File: config.mk
export PLATFORM = asap7
export DESIGN_NAME = serial_adder
export DESIGN_NICKNAME = d
export VERILOG_FILES = /design/src/rtl/serial_adder.sv
export SDC_FILE = /design/constraint.sdc
export NUM_CORES = 1
export LEC_CHECK = 0
export ABC_CLOCK_PERIOD_IN_PS = 160
export BUFFER_PORTS_ARGS = -buffer_cell BUFx2_ASAP7_75t_R
export CORE_MARGIN = 1.5
export CORE_UTILIZATION = 55
export CORNER = BC
export DETAILED_ROUTE_END_ITERATION = 7
export MAX_ROUTING_LAYER = M5
export PLACE_DENSITY = 0.79
export SLEW_MARGIN = 20
export SYNTH_ARGS = -nofsm -noshare
export SYNTH_HDL_FRONTEND = slang
export SYNTH_SLANG_ARGS = --single-unit
File: constraint.sdc
# times in ps, capacitances in fF
create_clock -name clk -period 160 [get_ports clk]
set_input_delay 8 -clock clk [delete_from_list [all_inputs] [get_ports clk]]
set_output_delay 8 -clock clk [all_outputs]
set_load 0.5 [all_outputs]
File: src/rtl/serial_adder.sv
// Bit-serial unsigned adder: {Co, Sum} = A + B + Ci, one bit per clock, LSB first.
// Latency WIDTH cycles from the start edge; one result per WIDTH+1 cycles back-to-back.
// No queuing: start is taken only in IDLE or DONE, and is ignored while busy.
//
// Ports:
//   clk, rst        rising-edge clock, synchronous active-high reset
//   start, A, B, Ci request and operands, sampled together when busy is low
//   busy            high while bits are being processed
//   done            one-cycle pulse when Sum/Co (and Ovf) carry a new result
//   Sum, Co         registered result, held until the next result lands
//   Ovf             signed overflow, only when SERIAL_ADDER_OVF_EN is defined
module serial_adder #(
    parameter int WIDTH = 4
) (
    input  logic             clk,
    input  logic             rst,
    input  logic             start,
    input  logic [WIDTH-1:0] A,
    input  logic [WIDTH-1:0] B,
    input  logic             Ci,
    output logic             busy,
    output logic             done,
    output logic [WIDTH-1:0] Sum,
    output logic             Co
`ifdef SERIAL_ADDER_OVF_EN
    ,
    output logic             Ovf
`endif
);

    localparam int CW = $clog2(WIDTH);
    localparam logic [CW-1:0] LAST = CW'(WIDTH - 1);

    typedef enum logic [1:0] {
        IDLE = 2'd0,
        RUN  = 2'd1,
        DONE = 2'd2
    } state_t;

    state_t state, state_nxt;

    logic [WIDTH-1:0] a_sh, b_sh, sum_sh;
    logic             carry;
    logic [CW-1:0]    cnt;
    logic             load, last;
    logic             s, c_nxt;

    // single full-adder cell on the operand LSBs
    assign s     = a_sh[0] ^ b_sh[0] ^ carry;
    assign c_nxt = (a_sh[0] & b_sh[0]) | (a_sh[0] & carry) | (b_sh[0] & carry);

    always_ff @(posedge clk) begin
        if (rst) state <= IDLE;
        else     state <= state_nxt;
    end

    always_comb begin
        state_nxt = state;
        busy      = 1'b0;
        done      = 1'b0;
        load      = 1'b0;
        last      = 1'b0;
        case (state)
            IDLE: begin
                if (start) begin
                    load      = 1'b1;
                    state_nxt = RUN;
                end
            end
            RUN: begin
                busy = 1'b1;
                if (cnt == LAST) begin
                    last      = 1'b1;
                    state_nxt = DONE;
                end
            end
            DONE: begin
                done = 1'b1;
                // a start in the DONE cycle chains straight into the next add
                if (start) begin
                    load      = 1'b1;
                    state_nxt = RUN;
                end else begin
                    state_nxt = IDLE;
                end
            end
            default: state_nxt = IDLE;
        endcase
    end

    always_ff @(posedge clk) begin
        if (rst) begin
            a_sh   <= '0;
            b_sh   <= '0;
            sum_sh <= '0;
            carry  <= 1'b0;
            cnt    <= '0;
            Sum    <= '0;
            Co     <= 1'b0;
`ifdef SERIAL_ADDER_OVF_EN
            Ovf    <= 1'b0;
`endif
        end else if (load) begin
            a_sh  <= A;
            b_sh  <= B;
            carry <= Ci;
            cnt   <= '0;
        end else if (busy) begin
            a_sh   <= {1'b0, a_sh[WIDTH-1:1]};
            b_sh   <= {1'b0, b_sh[WIDTH-1:1]};
            sum_sh <= {s, sum_sh[WIDTH-1:1]};
            carry  <= c_nxt;
            cnt    <= cnt + CW'(1);
            // the final bit is merged here so the result lands on the DONE edge
            if (last) begin
                Sum <= {s, sum_sh[WIDTH-1:1]};
                Co  <= c_nxt;
`ifdef SERIAL_ADDER_OVF_EN
                // carry still holds the carry into the MSB at this point
                Ovf <= carry ^ c_nxt;
`endif
            end
        end
    end

endmodule

======== Word level (Yosys, flattened, before mapping) ========
Index checks and enable logic that the tools add are counted.
storage, ports and cells
  word-level logic and storage cells ...... 45
  bits of input ports ..................... 12
  output and inout port bits .............. 7
  bits in registers ....................... 22
cells by class
  muxes and demuxes ....................... 16
  $add $sub $neg .......................... 1
  equality and inequality tests ........... 5
  bitwise operators ....................... 8
  reduce and logical (&&, ||, !) cells .... 7
operator list
  cell                 number
  $mux 4               4
  $mux 1               9
  $pmux 2 s3           1
  $eq 2x2->1 const B   2
  $mux 2               2
  $ne 2x2->1 const B   2
  $reduce_and 2->1     2
  $reduce_or 2->1      2
  $and 1x1->1          3
  $reduce_and 3->1     1
  $add 2x1->2 const B  1
  $eq 2x1->1 const B   1
  $logic_not 2->1      1
  $or 1x1->1           2
  $reduce_bool 2->1    1
  $xor 1x1->1          2
  $not 1->1            1

======== Depth between registers and ports, before layout ========
Gate-level depths: netlist of the first run.
  depth in word-level cells ............... 5
  depth in mapped cells ................... 5
  mapped depth without buffers ............ 5

======== Least setup slack after synthesis of the first run ========
OpenSTA, ideal clock, no wires.
  kind .................................... register to register
  from .................................... register state[0]
  to ...................................... register cnt[1]
  path buffers ............................ 2
  cell stages (with the launch flop) ...... 6
  period minus slack after synthesis ...... 130.2 ps
  arrival time ............................ 115.2 ps
  slack ................................... 29.8 ps
  required time ........................... 144.9 ps
  library setup time ...................... 15.1 ps
  cells stage by stage .................... DFFHQNx1 -> BUFx6f -> BUFx4f -> AOI21x1 -> OA31x2 -> OA21x2
between the ends
  longest elaborated chain between the ends .. 4
  elaborated cells between the ends (all ways) .. 7
  classes of those cells .................. 2 x eq/ne; 2 x mux; 3 x reduce/logical
RTL lines
  item                                                  RTL line  source
  start, declared                                       40        state_t state, state_nxt;
  start signal, assigned                                54        else state <= state_nxt;
  $eq 2x2->1 / $logic_not 2->1 (equally long branches)  63        case (state)
  $reduce_or 2->1 (no line)                             n/a
  $mux 1                                                n/a
  $reduce_or 2->1 (no line)                             n/a
  end signal, assigned                                  113       cnt <= cnt + CW'(1);
  end, declared                                         44        logic [CW-1:0] cnt;
Parallel ways exist; a longest one is shown, timed or not.
A chain may end at the register's enable or synchronous reset.

======== Worst setup path in the final report of the first run ========
  from .................................... register state[0]
  to ...................................... output busy
between the ends
  longest elaborated chain between the ends .. 2
RTL lines
  item           RTL line  source
  $eq 2x1->1     63
  $mux 1         63
  end, declared  21        output logic busy,
Every way passes these cells.

==> results of run 1 <==
-- power groups by stage --
stage	registers, mW	clock network [mW]	logic (mW)
2_1_floorplan	0.225	0	0.0637
5_1_grt	0.219	0.136	0.0900
3_5_place_dp	0.226	0	0.0734
4_1_cts	0.218	0.131	0.0807
6_report	0.218	0.131	0.0861
3_3_place_gp	0.225	0	0.0727
-- stage by stage --
stage	hold slack [ps]	cell area (um2)	instances
2_1_floorplan	14.6	15.4	115
3_3_place_gp	34.1	17.1	165
3_5_place_dp	34.7	17.1	165
4_1_cts	4.55	18.4	179
5_1_grt	3.83	18.7	183
6_report	4.49	18.7	183
-- flip-flops by register name, indices dropped and copies added, names as in the netlist --
| signal | cells |
|---|---|
| cnt | 2 |
| Co | 1 |
| state | 2 |
| carry | 1 |
| b_sh | 4 |
| sum_sh | 3 |
| a_sh | 4 |
| Sum | 4 |
-- area by class of cell --
cell class	count	area share, %
multi-input cells	65	39.1
flip-flops and latches	21	32.7
repair buffers	35	14.6
well taps	38	5.91
inverters	20	5.37
clock buffers	4	2.41
-- per-layer routing --
metal | up-vias | track usage [%] | wire [um]
M1 | 460 | - | -
M2 | 590 | 11.4 | 99
M3 | 71 | 9.56 | 130
M4 | 14 | 1.74 | 27
M5 | 0 | 1.77 | 12
M6 | 0 | - | 0
M7 | - | - | 0
-- kinds of logic (layout without fill, tap and decap cells) --
family                   Yosys count  count (layout)  synth area share [%]
AO/OA/AOI/OAI                     34              34                  27.7
adder cells (fa/ha/maj)            1               1                  1.33
flip-flops                        21              21                  39.8
AND/OR/NAND/NOR                   30              30                  18.1
buffers and inverters             29              59                  13.1
-- path summary, 6_finish.rpt --
kind / startpoint / to / slack [ps] / cells after the start
min: B[3] / b_sh[3]$_SDFFE_PP0P_ / 4 / 4
max reg2reg: state[0]$_SDFFE_PP0P_ / b_sh[2]$_SDFFE_PP0P_ / 15 / 5
max: state[0]$_SDFFE_PP0P_ / busy / 7 / 5
min reg2reg: sum_sh[1]$_SDFFE_PP0P_ / sum_sh[1]$_SDFFE_PP0P_ / 41 / 1
-- layout by cell type (no fill, tap or decap), types with 7 or more instances in the layout --
| cell type | instances |
|---|---|
| BUFx2 | 30 |
| INVx1 | 18 |
| DFFHQNx1 | 21 |
| AOI211x1 | 8 |
| AND3x1 | 7 |
| BUFx3 | 7 |
-- timing repair --
item,4_1_cts,5_1_grt
endpoints found under the setup margin,1,1
hold buffers,9,0
resized for setup,1,2
gates cloned,0,0
pin swaps,1,0
hold endpoints to repair,16,0
setup buffers,1,4
-- worst register-to-register path: stages (launching register included) --
cell and delay (ps):
DFFHQNx1 41, BUFx6f 19, BUFx3 18, NAND2x2 16, AND2x2 22, AO32x1 20
==> results_dict.tcl, run 1 <==
set metrics [dict create \
    outcome "completed" \
    fin_crit_ps 153 \
    clk_path_buf_depth 2 \
    path_clk_slew_ps 28 \
    fillers 148 \
    synth_common_cells "21 x DFFHQNx1, 18 x INVx1, 8 x AOI211x1, 7 x AND3x1" \
    area_growth_syn_to_layout_pct 21.7 \
    maxCapViolCount 0 \
    finalPower_uw 435 \
    grt_max_degree 20 \
    p_leak_nw 11.1 \
    setup_slack_ps 7.11 \
    critical-path-max-stage-delay_ps 43 \
    worst_pin_slew_ps 57.7 \
    postRouteAntennaNets 0 \
    synth_top_area_share_pct 39.8 \
    grt_pass1_wl_um 463 \
    die_height_um 8.29 \
    switchingPower_uw 110 \
    max-slew-margin-rel_pct 82.0 \
    syn_nets 128 \
    async_flop_share_pct 0 \
    cts_tree "built" \
    critPathSlowestCell "DFFHQNx1" \
    cts_max_level 1 \
    max_freq_mhz 6540 \
    path_delay_family "buffers and inverters" \
    root_buffer "BUFx2" \
    hp-class "input pin to register" \
    ys_ff_latch 21 \
    synth_area_leaders "DFFHQNx1 40%, AOI211x1 9.1%, INVx1 5.1%" \
    clkPwrFrac_pct 30.1 \
    rows 19 \
    dp_worst_setup_slack_ps 21.5 \
    setup_viol 0 \
    p_comb_share_pct 19.8 \
    setup_tns_ps 0 \
    grt.overflow.total 0 \
    drtPass1Iterations 2 \
    wl_per_cell_um 1.48 \
    syn-instance-count 115 \
    multiInputGateArea_um2 7.32 \
    clock_sinks 21 \
    synth_flop_cell "DFFHQNx1" \
    core_area_um2 26.9 \
    cts_inserted_buffers 3 \
    fp.dieArea_um2 68.7 \
    synth_area_um2 15.4 \
    hold_viol 0 \
    insertedDiodeCount 0 \
    vias 1135 \
    insertion_delay_ps 35 \
    p_int_uw 325 \
    yosysSeqAreaShare_pct 39.8 \
    yosysTopAreaCell "DFFHQNx1" \
    place.gp.congestion 0.532 \
    criticalPathCategory "register to primary output" \
    ios 19 \
    nets 159 \
    drt_wl_total_um 270 \
    first_global_vias 1089 \
    portBuffers 18 \
    cp.arrival_ps 145 \
    drc_errors 0 \
    die_x_um 8.29 \
    worstSetupStartpointType "register" \
    worstPathRequired_ps 152 \
    swShare_pct 25.2 \
    worstPathCellList "BUFx6f > INVx6 > NAND2x2 > INVx1 > BUFx2" \
    yosysWarnings 1 \
    place_hpwl_um 191 \
    synth.most_common_cell "DFFHQNx1" \
    grt_usage_pct 6.52 \
    rsz0062_at_grt "no" \
    crit_path_max_fanout 18 \
    viasPerCell 6.20 \
    drt_iter0_drc 51 \
    cellPowerDensity_nw_per_um2 23200 \
    ys_types 23 \
    critPathBufInv 4 \
    fin_crit_sh_pct 95.6 \
    ir_drop_uv 10700 \
    seqCellArea_um2 6.12 \
    seq_power_share_pct 50.1 \
    drive_above_1_share_pct 42.1 \
    synth.avg_cell_area_um2 0.134 \
    final_util_pct 69.7 \
    start_util_pct 57.3 \
    final_max_slew_viol_count 0 \
    worstSetupEndpointType "primary output" \
    final.setup_skew_ps 3.16 \
]
Power figures use the tool's default switching activity.
==> run 2: changes to the inputs <==
Settings changed: CELL_PAD_IN_SITES_DETAIL_PLACEMENT set to 1, CELL_PAD_IN_SITES_GLOBAL_PLACEMENT set to 2, CORE_UTILIZATION 55 to 36, PLACE_DENSITY 0.79 to not set, PLACE_DENSITY_LB_ADDON set to 0.1.
==> run 2 against run 1 <==
Clock-buffer cell count unchanged. Sequential share of layout area decreased by 0.57 points. Sequential power about the same. Power increased by 0.90%. Final area increased by 1.8%. Largest cell class unchanged. Largest power group unchanged.
==> results_dict.tcl, run 2 (synthesis gave the netlist of run 1 again) <==
set metrics [dict create \
    outcome "completed" \
    postLayoutCellArea_um2 19.1 \
    area_growth_syn_to_layout_pct 23.9 \
    cts_inserted_buffers 3 \
    path_delay_family "buffers and inverters" \
    setup_viol 0 \
    setup_tns_ps 0 \
    start_util_pct 38.3 \
    clock_sinks 21 \
    place.gp.congestion 0.507 \
    grt.overflow.total 0 \
    ios 19 \
    swShare_pct 25.9 \
    drt_wl_total_um 324 \
    fin_crit_ps 153 \
    cts_max_level 1 \
    cp.arrival_ps 145 \
    final_max_slew_viol_count 0 \
    nets 160 \
    core_area_um2 40.2 \
    drt_iter0_drc 17 \
    maxCapViolCount 0 \
    max_freq_mhz 6530 \
    critical-path-max-stage-delay_ps 43 \
    final.setup_skew_ps 3.20 \
    hold_viol 0 \
    worstSetupStartpointType "register" \
    dp_worst_setup_slack_ps 21.2 \
    fin_crit_sh_pct 95.7 \
    criticalPathCategory "register to primary output" \
    worst_pin_slew_ps 60.7 \
    worstPathRequired_ps 152 \
    switchingPower_uw 113 \
    first_global_vias 1170 \
    vias 1142 \
    die_height_um 9.54 \
    reg.largest.list "Sum x4, a_sh x4, b_sh x4" \
    seq_power_share_pct 49.7 \
    critPathBufInv 4 \
    mostFrequentLayoutCell "BUFx2" \
    viasPerCell 5.95 \
    p_leak_nw 11.3 \
    rows 23 \
    ir_drop_uv 6400 \
    path_clk_slew_ps 29 \
    drtPass1Iterations 4 \
    cellPowerDensity_nw_per_um2 23000 \
    grt_usage_pct 6.22 \
    p_int_uw 325 \
    cts_tree "built" \
    max-slew-margin-rel_pct 81.0 \
    fillers 283 \
    die_x_um 9.54 \
    layout_common_cells "30 x BUFx2, 21 x DFFHQNx1, 18 x INVx1, 8 x AOI211x1" \
    drc_errors 0 \
    clkPwrFrac_pct 30.5 \
    place_area_um2 17.3 \
    worstSetupEndpointType "primary output" \
    insertion_delay_ps 36 \
    root_buffer "BUFx2" \
    place_hpwl_um 212 \
    p_comb_share_pct 19.8 \
    drive_above_1_share_pct 42.5 \
    critPathSlowestCell "DFFHQNx1" \
    clk_path_buf_depth 2 \
    hp-class "input pin to register" \
    insertedDiodeCount 0 \
    portBuffers 18 \
    worstPathCellList "BUFx6f > INVx5 > NAND2x2 > INVx1 > BUFx2" \
    postRouteAntennaNets 0 \
    fp.dieArea_um2 91.0 \
    crit_path_max_fanout 18 \
    wl_per_cell_um 1.69 \
    grt_pass1_wl_um 544 \
    grt_max_degree 19 \
    setup_slack_ps 6.90 \
]
-- run 2: cell count changes in the layout (fill, tap and decap cells not counted) --
cell | previous run | this run
BUFx4f | 0 | 1
INVx5 | 1 | 2
INVx6 | 1 | 0
-- run 2: power groups by stage --
stage          clock network (mW)  logic [mW]  registers, mW
3_5_place_dp                    0      0.0745          0.226
3_3_place_gp                    0      0.0740          0.226
4_1_cts                     0.135      0.0857          0.218
5_1_grt                     0.140      0.0920          0.219
2_1_floorplan                   0      0.0637          0.225
6_report                    0.134      0.0871          0.218
-- run 2: timing repair --
action / CTS / global route
setup buffers: 5 / 1
hold endpoints to repair: 17 / 0
gates cloned: 0 / 0
setup endpoints to repair: 1 / 1
gates resized for setup: 2 / 1
hold buffers: 9 / 0
pin swaps: 0 / 1
-- run 2: cell type report --
cell class              count  area, um2  share of cell area, %
clock buffers               4      0.452                   2.37
inverters                  20      0.991                   5.20
multi-input cells          65       7.32                   38.4
flip-flops and latches     21       6.12                   32.1
repair buffers             36       2.84                   14.9
well taps                  46       1.34                   7.03
-- run 2: worst paths after layout --
kind | end | slack (ps) | startpoint | cells after the start
worst max-delay path | busy | 7 | state[0]$_SDFFE_PP0P_ | 5
worst min-delay path | b_sh[3]$_SDFFE_PP0P_ | 3 | B[3] | 4
worst max register to register | b_sh[2]$_SDFFE_PP0P_ | 12 | state[0]$_SDFFE_PP0P_ | 5
worst min register to register | sum_sh[1]$_SDFFE_PP0P_ | 41 | sum_sh[1]$_SDFFE_PP0P_ | 1
-- run 2: per-layer routing --
metal / up-vias / global-route usage, % / wire length, um
M5: 0 / 1.94 / 13
M6: 0 / - / 0
M2: 620 / 11.1 / 140
M3: 47 / 8.73 / 151
M4: 13 / 1.55 / 18
M7: - / - / 0
M1: 462 / - / -
-- run 2: stage by stage --
stage,std cells,hold slack (ps),utilization [%],total power [mW]
finish,192,2.88,47.4,0.439
global route,192,1.52,47.4,0.451
CTS,191,2.50,47.1,0.439
detailed placement,173,34.7,43.1,0.300
global placement,173,34.6,43.1,0.300
floorplan,115,14.6,-,0.289
-- run 2: worst register-to-register path, stage by stage, from the launching register on --
cell and delay, ps:
DFFHQNx1 42, BUFx6f 16, BUFx3 19, NAND2x2 20
AND2x2 24, AO32x1 19
